--- src/rtl/regression_pkg.sv ---
// Shared state encoding for the least-squares regression sequencer.
package regression_pkg;

  localparam int STAGE_W = 3;

  typedef enum logic [STAGE_W-1:0] {
    IDLE = 3'd0,
    TR   = 3'd1,
    MUL  = 3'd2,
    INV  = 3'd3,
    FIN  = 3'd4,
    DONE = 3'd5,
    ERR  = 3'd6
  } state_t;

endpackage

--- src/rtl/regression_sequencer_edge_detect.sv ---
// Registered rising-edge detector; the output is combinational off the
// live input so a start can be issued in the same cycle the edge appears.
module edge_detect (
  input  logic clk,
  input  logic rst,
  input  logic sig,
  output logic rise
);

  logic sig_d;

  always_ff @(posedge clk) begin
    if (rst) sig_d <= 1'b0;
    else     sig_d <= sig;
  end

  assign rise = sig & ~sig_d;

endmodule

--- src/rtl/regression_sequencer.sv ---
// Sequences transpose -> {X^T*X, X^T*y} -> 2x2 inverse -> final multiply.
// Define SEQ_TIMEOUT_EN to enable the per-stage watchdog (error_timeout).
module regression_sequencer
  import regression_pkg::*;
#(
  parameter int CNT_WIDTH = 16,
  parameter int TIMEOUT   = 64
) (
  input  logic                 clk,
  input  logic                 rst,
  input  logic                 go,
  input  logic                 ack,
  input  logic                 done_tr,
  input  logic                 done_xtx,
  input  logic                 done_xty,
  input  logic                 done_inv,
  input  logic                 invalid,
  input  logic                 done_fin,
  output logic                 start_tr,
  output logic                 start_mul,
  output logic                 start_inv,
  output logic                 start_fin,
  output logic                 busy,
  output logic                 result_valid,
  output logic                 error_det,
  output logic                 error_timeout,
  output logic [STAGE_W-1:0]   stage,
  output logic [CNT_WIDTH-1:0] cycles
);

`ifdef SEQ_TIMEOUT_EN
  localparam bit WD_EN = 1'b1;
`else
  localparam bit WD_EN = 1'b0;
`endif
  localparam logic [CNT_WIDTH-1:0] WD_LIMIT = CNT_WIDTH'(TIMEOUT - 1);

  state_t state, state_n;
  logic rise;
  logic got_xtx, got_xty, got_inv, inv_bad, inv_started;
  logic [CNT_WIDTH-1:0] cyc_cnt, wd_cnt;
  logic tr_c, mul_c, inv_c, fin_c;
  logic clr_flags, start_run, det_fail, to_timeout;
  logic timeout_hit, inv_seen, inv_is_bad;

  edge_detect u_go_edge (
    .clk  (clk),
    .rst  (rst),
    .sig  (go),
    .rise (rise)
  );

  assign busy        = (state == TR) || (state == MUL) || (state == INV) || (state == FIN);
  assign timeout_hit = WD_EN && busy && (wd_cnt == WD_LIMIT);
  // The inverse may finish while the X^T*y product is still outstanding in MUL.
  assign inv_seen    = got_inv | done_inv;
  assign inv_is_bad  = got_inv ? inv_bad : invalid;

  always_ff @(posedge clk) begin
    if (rst) begin
      state         <= IDLE;
      got_xtx       <= 1'b0;
      got_xty       <= 1'b0;
      got_inv       <= 1'b0;
      inv_bad       <= 1'b0;
      inv_started   <= 1'b0;
      cyc_cnt       <= '0;
      wd_cnt        <= '0;
      result_valid  <= 1'b0;
      error_det     <= 1'b0;
      error_timeout <= 1'b0;
    end else begin
      state <= state_n;
      if (clr_flags) begin
        got_xtx     <= 1'b0;
        got_xty     <= 1'b0;
        got_inv     <= 1'b0;
        inv_bad     <= 1'b0;
        inv_started <= 1'b0;
      end else begin
        if (state == MUL && done_xtx) got_xtx <= 1'b1;
        if (state == MUL && done_xty) got_xty <= 1'b1;
        if (inv_c) inv_started <= 1'b1;
        if (done_inv && ((state == MUL && inv_started) || state == INV)) begin
          got_inv <= 1'b1;
          inv_bad <= invalid;
        end
      end
      if (start_run)                  cyc_cnt <= '0;
      else if (busy && cyc_cnt != '1) cyc_cnt <= cyc_cnt + 1'b1;
      if (state_n != state) wd_cnt <= '0;
      else if (busy)        wd_cnt <= wd_cnt + 1'b1;
      result_valid <= (state_n == DONE);
      // Error flags latch their cause on ERR entry and clear on any exit.
      if (state_n != ERR) begin
        error_det     <= 1'b0;
        error_timeout <= 1'b0;
      end else if (state != ERR) begin
        error_det     <= det_fail;
        error_timeout <= to_timeout;
      end
    end
  end

  always_comb begin
    state_n    = state;
    tr_c       = 1'b0;
    mul_c      = 1'b0;
    inv_c      = 1'b0;
    fin_c      = 1'b0;
    clr_flags  = 1'b0;
    start_run  = 1'b0;
    det_fail   = 1'b0;
    to_timeout = 1'b0;
    case (state)
      IDLE: if (rise) begin
        state_n   = TR;
        tr_c      = 1'b1;
        start_run = 1'b1;
      end
      TR: if (done_tr) begin
        state_n   = MUL;
        mul_c     = 1'b1;
        clr_flags = 1'b1;
      end
      MUL: begin
        if ((got_xtx | done_xtx) && !inv_started) inv_c = 1'b1;
        if ((got_xtx | done_xtx) && (got_xty | done_xty)) state_n = INV;
      end
      INV: if (inv_seen) begin
        if (inv_is_bad) begin
          state_n  = ERR;
          det_fail = 1'b1;
        end else if (got_xty) begin
          state_n = FIN;
          fin_c   = 1'b1;
        end
      end
      FIN: if (done_fin) state_n = DONE;
      DONE, ERR: begin
        if (rise) begin
          state_n   = TR;
          tr_c      = 1'b1;
          start_run = 1'b1;
        end else if (ack) begin
          state_n = IDLE;
        end
      end
      default: state_n = IDLE;
    endcase
    // Forward progress in the same cycle wins over the watchdog.
    if (timeout_hit && state_n == state) begin
      state_n    = ERR;
      inv_c      = 1'b0;
      to_timeout = 1'b1;
    end
  end

  assign start_tr  = tr_c  & ~rst;
  assign start_mul = mul_c & ~rst;
  assign start_inv = inv_c & ~rst;
  assign start_fin = fin_c & ~rst;
  assign stage     = state;
  assign cycles    = cyc_cnt;

endmodule

--- config.mk ---
export PLATFORM = ihp-sg13g2
export DESIGN_NAME = regression_sequencer
export DESIGN_NICKNAME = d
export VERILOG_FILES = /design/src/rtl/regression_pkg.sv /design/src/rtl/regression_sequencer_edge_detect.sv /design/src/rtl/regression_sequencer.sv
export SDC_FILE = /design/constraint.sdc
export NUM_CORES = 1
export LEC_CHECK = 0
export BUFFER_PORTS_ARGS = -buffer_cell sg13g2_buf_1
export CORE_UTILIZATION = 55
export CTS_CLUSTER_SIZE = 5
export DETAILED_ROUTE_END_ITERATION = 10
export PLACE_DENSITY = 0.9
export SYNTH_ARGS = -nofsm -noshare
export SYNTH_HDL_FRONTEND = slang
export SYNTH_HIERARCHICAL = 1
export SYNTH_SLANG_ARGS = --single-unit
--- constraint.sdc ---
create_clock -name clk -period 1.6 [get_ports clk]
set_input_delay 0 -clock clk [delete_from_list [all_inputs] [get_ports clk]]
set_output_delay 0 -clock clk [all_outputs]
set_load 0.01 [all_outputs]
# Yosys cells after proc, flatten, opt, wreduce, memory -nomap -nowiden

Cells that the tools add are included.

Flip-flop bits (word level): 27
Latch bits: 0
Memory bits (writable): 0
ROM bits: 0
Bits of input ports: 10
Logic and storage cells: 73
Memories: 0

Add/subtract/negate cells: 1
$mul: 0
Divide/modulo/power cells: 0
$lt $le $gt $ge: 0
Equal/unequal tests: 10
Shifts and indexed selects: 0
Mux-type cells: 24
Bitwise operators: 10
Reduce and logical (&&, ||, !) cells: 18

Operators with widths:

| operator              | count |
|---|---|
| $mux 3                | 9 |
| $pmux 3 s6            | 1 |
| $add 16x1->16 const B | 1 |
| $ne 16x16->1 const B  | 1 |
| $mux 1                | 14 |
| $eq 3x3->1 const B    | 4 |
| $reduce_or 2->1       | 4 |
| $logic_and 1x1->1     | 7 |
| $eq 3x2->1 const B    | 2 |
| $ne 3x3->1 const B    | 2 |
| $and 1x1->1           | 5 |
| $logic_or 1x1->1      | 4 |
| $eq 3x1->1 const B    | 1 |
| $logic_not 3->1       | 1 |
| $or 1x1->1            | 3 |
| $reduce_or 3->1       | 1 |
| $not 1->1             | 2 |
| $logic_not 1->1       | 1 |

# Logic depth before layout (Yosys ltp)

Gate-level depths: netlist (run 1).

Depth after elaboration: 6
Depth in mapped cells: 6
Depth with buffers taken out: 5

# By module

Netlist (run 1), hierarchy kept.

Modules (own cells, without submodules):

| module               | times used | cells each | area each (um2) |
|---|---|---|---|
| regression_sequencer | 1          | 195        | 2901.1 |
| edge_detect          | 1          | 4          | 81.6 |

# Worst setup path after synthesis (run 1)

No wires, ideal clock.

Path kind: register -> register
Start point: reg state[0], in the netlist stage[0]
End point: reg cyc_cnt[10], in the netlist cycles[10]
Setup time: 0.122 ns
Data arrival time: 1.103 ns
Required time: 1.478 ns
Slack: 0.375 ns
Cell stages (with the launch flop): 6
Path buffers: 1
Path through: dfrbpq_1 buf_16 o21ai_1 nand4_1 nor4_1 mux2_1

Longest elaborated chain between the ends: 5

RTL lines:

| element                                            | RTL line                   | text |
|---|---|---|
| start, declared                                    | regression_sequencer.sv:38 | `state_t state, state_n;` |
| start signal, assigned                             | regression_sequencer.sv:73 | `state <= state_n;` |
| branches (longest 5 deep; another with $eq 3x3->1) | -                          |  |
| end signal, assigned                               | regression_sequencer.sv:90 | `else if (busy && cyc_cnt != '1) cyc_cnt <= cyc_cnt + 1'b1;` |
| end, declared                                      | regression_sequencer.sv:41 | `logic [CNT_WIDTH-1:0] cyc_cnt, wd_cnt;` |

Several ways; the timed one is not identified.
A chain may end at the register's enable or synchronous reset.

# Final worst setup path (run 1)

Start point: reg cyc_cnt[3], in the netlist cycles[3]
End point: reg cyc_cnt[9], in the netlist cycles[9]

Longest elaborated chain between the ends: 2

RTL lines:

| element |
|---|
| branches (longest 2 deep; another with $add 16x1->16) |

Several ways; the timed one is not identified.

==> reports/summary.txt, run 1 <==
Status: finished, final reports clean
DRT iter0 DRCs: 92
RR Startpoint: cycles[3]
Ys Warns: 4
Type of origin of the critical path: flip-flop
Post-Syn Area per Cell: 15.0 µm²
Tightest Pin Transition: 340 ps
CTS Buf Count: 5
Number of top-level pins: 37
Max H-tree Level: 2
Layout cell share with drive strength beyond 1: 2.60%
DRT Pass-1 Iters: 4
Worst hold start: done_tr
Largest net degree at the start of global routing: 9
Die X-Extent: 109 µm
Final wirelength: 5420 µm
Placeable core area: 5240 µm²
Finished Cell Area: 3520 µm²
Overall Power: 0.00148 W
Min Tclk post-route: 1340 ps
WL/cell: 20.2 µm
CP Max Fanout: 6
Final worst slack: 257 ps
Vias per inst: 5.93
Synth cell types: 27
DP Wirelength: 4280 µm
Nets: 280
Tot GR Track Use: 6.48%
Initial Utilization: 56.9%
Max-Cap Viols: 0
Synth area leader: dfrbpq_1
Worst Setup End Kind: flip-flop
Clock buffer depth: 2
Critical path class: flip-flop to flip-flop
Reg area: 1320 µm²
Tap Cells: 0
Area Overhead vs Synth: 18.0%
Fmax: 745 MHz
Routability cong.: 0.495
DP Worst Slack: 298 ps
Mapped Cells: 199
Fillers: 290
CP Launch Point: cycles[3]
Total leakage power: 116 nW
Std-Cell Rows: 19
Synth area leaders: dfrbpq_1 44%, nor3_1 8.2%, a21oi_1 5.5%, nor2_1 4.4%, mux2_1 4.3%
Post CTS Setup Buffer Count: 0
FF+latch count, synth: 27
Full die area: 11,800 µm²
Antenna violations before repair: 0
Share of the synthesized area in the top cell type: 44.3%
CTS tree: built
PwrDens: 419 nW/µm²
Clk Latency, worst-skew pair: 200 ps
Commonest non-fill, non-tap cell in the layout: buf_1
Global-route wire length before repair: 8770 µm
Worst min-delay path category: input port to flip-flop
Multi-input combinational cell area: 1450 µm²
Post-DRT Antenna Nets: 0
Post-Layout Cell Count: 269
Setup TNS: 0 ps
Grt ovf: 0
PortBufs: 35
Die Span Y: 109 µm
Drc violations: 0
Max-fanout violation count: 0
Setup Skew: 0.738 ps
Critical path required time: 1690 ps
Sequential fraction of the synthesis area: 44.3%
RSZ-0062 raised after global routing: no
Mapped cell area: 2980 µm²
Reg clk slew, reported paths: 50 ps
Crit path arrival time: 1430 ps
Via count of the routed design: 1,596
Slew Limit Fails: 0
Most used DFF post-synth: dfrbpq_1
Cell Area, Placed: 3380 µm²
Worst IR drop on VDD: 2.83 mV
Normalized max-slew margin: 86.4%
Most frequent cells in the layout: 45 x buf_1, 27 x nor3_1, 27 x dfrbpq_1, 27 x tiehi
# diodes: 0
Vias in the first global route: 1,443
# clock sinks: 27
Final period util: 83.9%
Fin. Hold Viols: 0
Clock root cell: buf_4
# setup viols final: 0
Post-placement cell count: 259
-- cell usage after synthesis (all sizes together) (5+ instances only) --
cell	n
nor4	5
mux2	7
dfrbpq	27
nor2	18
nor3	27
buf	10
inv	14
nor2b	10
nand2	7
nand4	6
a21oi	18
and2	6
nand2b	7
o21ai	6
a221oi	6
-- worst max-delay path: stages (launching register included) --
cell and delay [ps]:
dfrbpq_1 230, and4_1 220, nand4_1 290, nor4_1 280, mux2_1 210
-- layer usage --
metal | GRT usage, % | vias to the layer above | wire length (µm)
Metal5 | 0 | - | 7
Metal1 | - | 840 | -
Metal2 | 18.9 | 692 | 3000
Metal4 | 0 | 2 | 246
Metal3 | 8.47 | 62 | 2170
-- final cells by class --
| cell class | count | area share, % |
|---|---|---|
| clock buffer | 5 | 2.06 |
| multi-input combinational | 145 | 41.1 |
| inverter | 14 | 2.16 |
| sequential | 27 | 37.6 |
| tie | 28 | 5.77 |
| clock inverter | 1 | 0.155 |
| timing repair buffer | 49 | 11.1 |
-- worst paths after layout --
path	to	slack, ps	cells after the start
setup / recovery	cycles[9]	260	4
hold / removal	stage[1]	60	3
setup reg to reg	cycles[9]	260	4
hold reg to reg	got_xtx	300	2
-- stage by stage --
step / hold slack, ps / utilization (%)
4_1_cts: 55.8 / 67.2
3_3_place_gp: 180 / 64.4
6_report: 56.2 / 67.2
3_5_place_dp: 181 / 64.4
5_1_grt: 67.6 / 67.2
2_1_floorplan: 50.4 / -
-- timing repair --
action,in CTS,in global routing
hold endpoints to repair,3,0
hold buffers,4,0
gates resized for setup,0,0
-- registers in the layout (all words and copies together) (netlist names) --
register and cells:
inv_started 1, got_inv 1, got_xty 1, error_det 1, cycles 16, inv_bad 1
stage 3, got_xtx 1, result_valid 1, u_go_edge/sig_d 1
-- cells by family after synthesis --
family                 share of synthesized area, %
flip-flops                                     44.3
other                                         0.730
buffers and inverters                          6.39
AND/OR/NAND/NOR                                32.2
AO/OA/AOI/OAI                                  12.1
multiplexers                                   4.26
-- power by group --
group | internal (W) | switching, W
clock | 0.000118 | 0.000147
combinational | 0.0000938 | 0.000142
sequential | 0.000953 | 0.0000213
total | 0.00116 | 0.000311
Note: power is estimated with default switching activity, not from simulation.
==> run 2: changes to the inputs <==
==> constraint.sdc (replaced) <==
create_clock -name clk -period 1.4 [get_ports clk]
set_input_delay 0 -clock clk [delete_from_list [all_inputs] [get_ports clk]]
set_output_delay 0 -clock clk [all_outputs]
set_load 0.01 [all_outputs]
==> run 2 against run 1 <==
Non-clock buffer count increased by 4. Critical path depth increased by 5. Clock power increased by 11%. First-iteration DRC count decreased by 11%. Total power increased by 14%. Largest power group unchanged.
==> reports/summary.txt, run 2 (synthesized netlist as in run 1, its figures left out) <==
Status: finished, final reports clean
Overall Power: 0.00168 W (+14%)
Power share of the clock group: 17.5% (-0.5 points)
Net switching power: 0.000350 W (+12%)
DRT iter0 DRCs: 82 (-11%)
Normalized max-slew margin: 86.2% (-0.20 points)
Largest register FFs: 16 (unchanged)
FF-to-FF path depth: 4 (unchanged)
Number of top-level pins: 37 (unchanged)
Max stage delay cell, worst path: dlygate4sd3_1
Tightest Pin Transition: 345 ps (+5.12 ps)
Min Tclk post-route: 1310 ps
Worst hold start: done_xtx
Clock buffer depth: 2 (unchanged)
Worst Setup End Kind: flip-flop
Full die area: 11,800 µm² (unchanged)
Tot GR Track Use: 7.09% (+0.60 points)
Critical path's top delay family: buffers and inverters
Worst IR drop on VDD: 6.53 mV (+130%)
Die Span Y: 109 µm (unchanged)
Post-layout util: 67.4% (+0.21 points)
Tap Cells: 0 (unchanged)
Most frequent cells in the layout: 51 x buf_1, 27 x nor3_1, 27 x dfrbpq_1, 27 x tiehi
Antenna violations before repair: 0 (unchanged)
Fmax: 761 MHz
Combinational power share: 16.2% (+0.2 points)
Setup TNS: 0 ps (unchanged)
WL Metal2: 3300 µm (+10%)
Final worst slack: 86.6 ps (-171 ps)
Die X-Extent: 109 µm (unchanged)
CTS tree: built
Drc violations: 0 (unchanged)
PwrDens: 476 nW/µm² (+14%)
Setup Skew: 2.53 ps (+1.79 ps)
Finished Cell Area: 3530 µm² (+0.31%)
CP max stage delay: 340 ps (+50 ps)
Max-Cap Viols: 0 (unchanged)
Crit-path cells: dlygate4sd3_1 -> buf_1 -> nor2b_2 -> inv_1 -> nor4_1 -> buf_1 -> buf_1 -> nor3_1 -> mux2_1
# diodes: 0 (unchanged)
Nets: 284 (+1.4%)
Std-Cell Rows: 19 (unchanged)
Clk Latency, worst-skew pair: 190 ps (about the same)
Seq pwr share: 66.3% (+0.3 points)
CTS Buf Count: 5 (unchanged)
Global-route wire length before repair: 9660 µm (+10%)
Metal3 wire length: 2150 µm (-0.65%)
Critical path class: input port to flip-flop
Commonest non-fill, non-tap cell in the layout: buf_1
Layout cell share with drive strength beyond 1: 2.56% (-0.038 points)
Initial Utilization: 56.9% (unchanged)
Net Sw Frac: 20.8% (-0.28 points)
Slew Limit Fails: 0 (unchanged)
RSZ-0062 raised after global routing: no
Resized Gates After CTS: 0 (unchanged)
CP endpoint: cycles[3]
Fillers: 282 (-2.8%)
Final period util: 93.8%
Vias in the first global route: 1,549 (+7.3%)
Cell Area, Placed: 3420 µm² (+1.3%)
Vias per inst: 5.96 (+0.39%)
Crit path arrival time: 1390 ps (-40 ps)
CP most frequent cell: buf_1
Clock root cell: buf_4
Reg clk slew, reported paths: 50 ps (about the same)
# setup viols final: 0 (unchanged)
Final wirelength: 5790 µm (+6.7%)
DRT Pass-1 Iters: 4 (unchanged)
# clock sinks: 27 (unchanged)
RR Startpoint: cycles[0]
Max-fanout violation count: 0 (unchanged)
Metal4 WL post-DR: 295 µm (+20%)
Reg-to-reg critical path endpoint: cycles[10]
Via count of the routed design: 1,626 (+1.9%)
DP Worst Slack: 174 ps (-124 ps)
Grt ovf: 0 (unchanged)
R2r setup slk: 150 ps (-110 ps)
PortBufs: 35 (unchanged)
Int Pwr: 0.00133 W (+14%)
CP Max Fanout: 7 (+1)
Routability cong.: 0.498 (+0.48%)
Type of origin of the critical path: input port
DP Wirelength: 4570 µm (+6.8%)
WP buf/inv: 5 (+5)
WL/cell: 21.2 µm (+5.2%)
Largest net degree at the start of global routing: 9 (unchanged)
Critical path depth in cells: 9 (+5)
Worst min-delay path category: input port to flip-flop
Area Overhead vs Synth: 18.4%
Total leakage power: 118 nW (+1.9%)
Placeable core area: 5240 µm² (unchanged)
Post-DRT Antenna Nets: 0 (unchanged)
CP Launch Point: go
Critical path required time: 1480 ps (-210 ps)
Fin. Hold Viols: 0 (unchanged)
Max H-tree Level: 2 (unchanged)
run 2: final cells by class:
class | instances | area [µm²] | area share, %
tie | 28 | 203 | 5.76
clock buffer | 5 | 72.6 | 2.06
timing repair buffer | 53 | 403 | 11.4
inverter | 14 | 76.2 | 2.16
sequential | 27 | 1320 | 37.5
multi-input combinational | 145 | 1450 | 41.0
clock inverter | 1 | 5.44 | 0.154
run 2: power by group through the flow:
stage	clock, W	sequential (W)	combinational (W)
after floorplan	0	0.00113	0.000199
after global placement	0	0.00113	0.000261
after detailed placement	0	0.00113	0.000264
after global routing	0.000334	0.00112	0.000308
final	0.000294	0.00111	0.000273
after CTS	0.000302	0.00111	0.000269
run 2: what timing repair did:
| action | 4_1_cts | 5_1_grt |
|---|---|---|
| hold endpoints to repair | 2 | 0 |
| setup buffers | 0 | 0 |
| hold buffers | 2 | 0 |
run 2: how the worst min path moves through the flow:
stage / end / slack (ps) / cells after the start
detailed placement: u_go_edge/sig_d / 190 / 2
global placement: u_go_edge/sig_d / 190 / 2
CTS: got_xtx / 4 / 3
finish: got_xtx / 20 / 3
floorplan: u_go_edge/sig_d / 50 / 1
global route: got_xtx / 30 / 3
run 2: per-layer routing:
metal / vias to the layer above / share of wire (%) / track usage, %
Metal1: 849 / - / -
Metal4: 5 / 5.1 / 0.243
Metal3: 70 / 37 / 9.01
Metal2: 702 / 57 / 20.8
Metal5: - / 0.59 / 0
run 2: worst reg2reg max path, stage delays in order (launching register included):
cell and delay [ps]:
dfrbpq_1 250, and4_1 200, nand4_1 220, nor4_1 260
mux2_1 210
run 2: stage by stage:
step	instances	hold WS [ps]
finish	273	15.4
detailed placement	265	195
CTS	273	4.40
global route	273	34.2
floorplan	224	50.4
global placement	265	187
==> run 3: changes to the inputs <==
--- a/config.mk
+++ b/config.mk
@@ -6,11 +6,10 @@
 export NUM_CORES = 1
 export LEC_CHECK = 0
 export BUFFER_PORTS_ARGS = -buffer_cell sg13g2_buf_1
-export CORE_UTILIZATION = 55
+export CORE_UTILIZATION = 54
 export CTS_CLUSTER_SIZE = 5
 export DETAILED_ROUTE_END_ITERATION = 10
 export PLACE_DENSITY = 0.9
 export SYNTH_ARGS = -nofsm -noshare
 export SYNTH_HDL_FRONTEND = slang
-export SYNTH_HIERARCHICAL = 1
 export SYNTH_SLANG_ARGS = --single-unit
==> run 3 against run 2 <==
Sequential share of layout area increased by 3.1 points. Die area decreased by 4.7%. Global-route usage shrank 1.1 points. Critical path type is now flip-flop to flip-flop. Clock-buffer cell count unchanged. Highest routed layer is now Metal4. Via count is 18% lower. Sequential power about the same. Cell area down 7.7%. Clock skew grew 1.4 ps. Worst hold slack lost 5.8 ps. Worst setup slack gained 70 ps.
==> reports/summary.txt, run 3 <==
RSZ-0062 raised after global routing: no
Post-Syn Area per Cell: 15.5 µm² (+3.4%)
PortBufs: 35 (unchanged)
Routability cong.: 0.470 (-5.6%)
DP Worst Slack: 167 ps (-6.99 ps)
Drc violations: 0 (unchanged)
Reg clk slew, reported paths: 50 ps (about the same)
Tap Cells: 0 (unchanged)
Worst min-delay path category: input port to flip-flop
Mapped Cells: 176 (-12%)
Worst IR drop on VDD: 3.88 mV (-41%)
Largest register FFs: 16 (unchanged)
Via count of the routed design: 1,334 (-18%)
# diodes: 0 (unchanged)
Share of the synthesized area in the top cell type: 48.5% (+4.2 points)
Post-DRT Antenna Nets: 0 (unchanged)
Full die area: 11,200 µm² (-4.7%)
Final worst slack: 156 ps (+69.6 ps)
WP buf/inv: 1 (-4)
Metal4 WL post-DR: 59 µm (-80%)
Post-layout util: 67.9% (+0.53 points)
Vias in the first global route: 1,335 (-14%)
Antenna violations before repair: 0 (unchanged)
Initial Utilization: 56.8% (-0.12 points)
Int Pwr: 0.00127 W (-4.8%)
CTS tree: built
Seq pwr share: 70.9% (+4.6 points)
Most used DFF post-synth: dfrbpq_1
Net switching power: 0.000263 W (-25%)
Normalized max-slew margin: 89.3% (+3.1 points)
Tot GR Track Use: 5.98% (-1.1 points)
Tightest Pin Transition: 269 ps (-76.8 ps)
Setup Skew: 3.88 ps (+1.35 ps)
DRT iter0 DRCs: 68 (-17%)
XOR/XNOR share of the synthesized area: 3.73% (+3.7 points)
Clock buffer depth: 2 (unchanged)
CTS Buf Count: 5 (unchanged)
FF+latch count, synth: 27 (unchanged)
Final period util: 88.8% (-5.0 points)
Setup TNS: 0 ps (unchanged)
Synth cell types: 32 (+19%)
Net Sw Frac: 17.2% (-3.6 points)
Die X-Extent: 106 µm (-2.4%)
Sequential fraction of the synthesis area: 48.5% (+4.2 points)
Die Span Y: 106 µm (-2.4%)
Clk Latency, worst-skew pair: 190 ps (about the same)
Clock root cell: buf_4
Worst Setup End Kind: flip-flop
Max-Cap Viols: 0 (unchanged)
CP Max Fanout: 8 (+1)
Fillers: 250 (-11%)
Fmax: 804 MHz (+5.6%)
Layout cell share with drive strength beyond 1: 4.44% (+1.9 points)
Largest family of logic cells by synthesized area: simple AND/OR/NAND/NOR gates
PwrDens: 469 nW/µm² (-1.4%)
Std-Cell Rows: 18 (-1)
Metal3 wire length: 1970 µm (-8.4%)
WL Metal2: 2650 µm (-20%)
Max H-tree Level: 2 (unchanged)
Most frequent cells after synthesis: 27 x dfrbpq_1, 25 x nor2_1, 16 x a21oi_1, 15 x nor3_1, 13 x o21ai_1
Commonest non-fill, non-tap cell in the layout: buf_1
Total leakage power: 107 nW (-9.4%)
Fin. Hold Viols: 0 (unchanged)
Critical path's top delay family: simple AND/OR/NAND/NOR gates
Mux cell area share after synthesis: 1.33% (-2.9 points)
Placeable core area: 4800 µm² (-8.4%)
# setup viols final: 0 (unchanged)
Compound-Gate Fraction of Synth Area: 11.0% (-1.1 points)
Area Overhead vs Synth: 19.6%
Crit-path cells: and3_1 -> nand4_1 -> buf_1 -> nor2_1 -> nand3_1 -> a221oi_1
# clock sinks: 27 (unchanged)
Nets: 259 (-8.8%)
Synth area leaders: dfrbpq_1 49%, nor2_1 6.7%, a21oi_1 5.3%, nor3_1 5.0%, o21ai_1 4.3%
Slew Limit Fails: 0 (unchanged)
Vias per inst: 5.38 (-9.7%)
Synth area leader: dfrbpq_1
Ys Warns: 1 (-3)
Number of top-level pins: 37 (unchanged)
Type of origin of the critical path: flip-flop
Largest net degree at the start of global routing: 9 (unchanged)
Power share of the clock group: 18.7% (+1.2 points)
DRT Pass-1 Iters: 4 (unchanged)
Grt ovf: 0 (unchanged)
Max stage delay cell, worst path: dfrbpq_1
Final wirelength: 4690 µm (-19%)
Min Tclk post-route: 1240 ps (-69.6 ps)
Global-route wire length before repair: 7430 µm (-23%)
Mapped cell area: 2730 µm² (-8.6%)
WL/cell: 18.9 µm (-11%)
Crit path arrival time: 1290 ps (-100 ps)
CP max stage delay: 240 ps (-100 ps)
Top-count cell post-synth: dfrbpq_1
Critical path required time: 1440 ps (-40 ps)
Combinational power share: 10.4% (-5.8 points)
Simple-gate share of the synthesized area: 29.5% (-2.6 points)
Max-fanout violation count: 0 (unchanged)
Status: finished, final reports clean
Critical path class: flip-flop to flip-flop
Most frequent cells in the layout: 43 x buf_1, 27 x dfrbpq_1, 27 x tiehi
DP Wirelength: 3870 µm (-15%)
-- run 3: cell count changes in the layout (fill, tap and decap cells not counted), sizes merged, moves of 4 or more --
cell,change
nor3,-11
buf,-7
nor2,+7
o21ai,+7
xnor2,+7
a221oi,-5
mux2,-5
nand3,+5
and4,-4
inv,-4
nand2,+4
nand2b,-4
nand4,-4
-- run 3: final cells by class --
cell class / count / area (µm²) / area share [%]
Multi-Input combinational cell: 131 / 1240 / 38.1
Tie cell: 28 / 203 / 6.23
Sequential cell: 27 / 1320 / 40.6
Clock inverter: 1 / 5.44 / 0.167
Inverter: 10 / 54.4 / 1.67
Clock buffer: 5 / 72.6 / 2.23
Timing Repair Buffer: 46 / 359 / 11.0
-- run 3: what timing repair did --
| item | in CTS | in global routing |
|---|---|---|
| hold buffers | 2 | 0 |
| endpoints found under the setup margin | 0 | 1 |
| gates resized for setup | 0 | 0 |
| endpoints found under the hold margin | 2 | 0 |
| setup buffers | 0 | 1 |
-- run 3: per-layer routing --
layer	vias to the layer above	track usage, %	share of wire, %
Metal5	-	0	0
Metal4	0	0	1.3
Metal3	14	9.33	42
Metal2	584	15.3	57
Metal1	736	-	-
-- run 3: metrics by stage --
step           instance area [µm²]  hold WS, ps  power, W  instances
6_report                      3260         9.52   0.00153        248
5_1_grt                       3260         4.07   0.00159        248
4_1_cts                       3250         5.38   0.00154        247
3_5_place_dp                  3140          163   0.00125        239
3_3_place_gp                  3140          162   0.00125        239
2_1_floorplan                 2920         37.6   0.00122        202
-- run 3: worst paths after layout --
| check | depth (start not counted) | start | to | slack (ps) |
|---|---|---|---|---|
| worst max-delay path | 6 | cycles[0] | cycles[13] | 160 |
| worst min-delay path | 3 | done_xty | got_xty | 10 |
| worst max register to register | 6 | cycles[0] | cycles[13] | 160 |
| worst min register to register | 2 | got_xtx | got_xtx | 290 |
-- run 3: worst min-delay path, stage by stage --
cell and delay, ps:
buf_1 60, a21oi_1 70, nor2_1 30
-- run 3: kinds of logic (layout without fill, tap and decap cells) --
kind of cell / count (synthesis) / in the layout
other: 2 / 28
flip-flops: 27 / 27
multiplexers: 2 / 2
AND/OR/NAND/NOR: 90 / 90
XOR/XNOR: 7 / 7
AO/OA/AOI/OAI: 32 / 32
buffers and inverters: 16 / 62
-- run 3: power groups by stage --
stage | Combinational (W) | Clock [W] | Sequential (W)
finish | 0.000159 | 0.000287 | 0.00109
global route | 0.000180 | 0.000328 | 0.00109
CTS | 0.000158 | 0.000300 | 0.00108
detailed placement | 0.000154 | 0 | 0.00110
global placement | 0.000154 | 0 | 0.00110
floorplan | 0.000118 | 0 | 0.00110
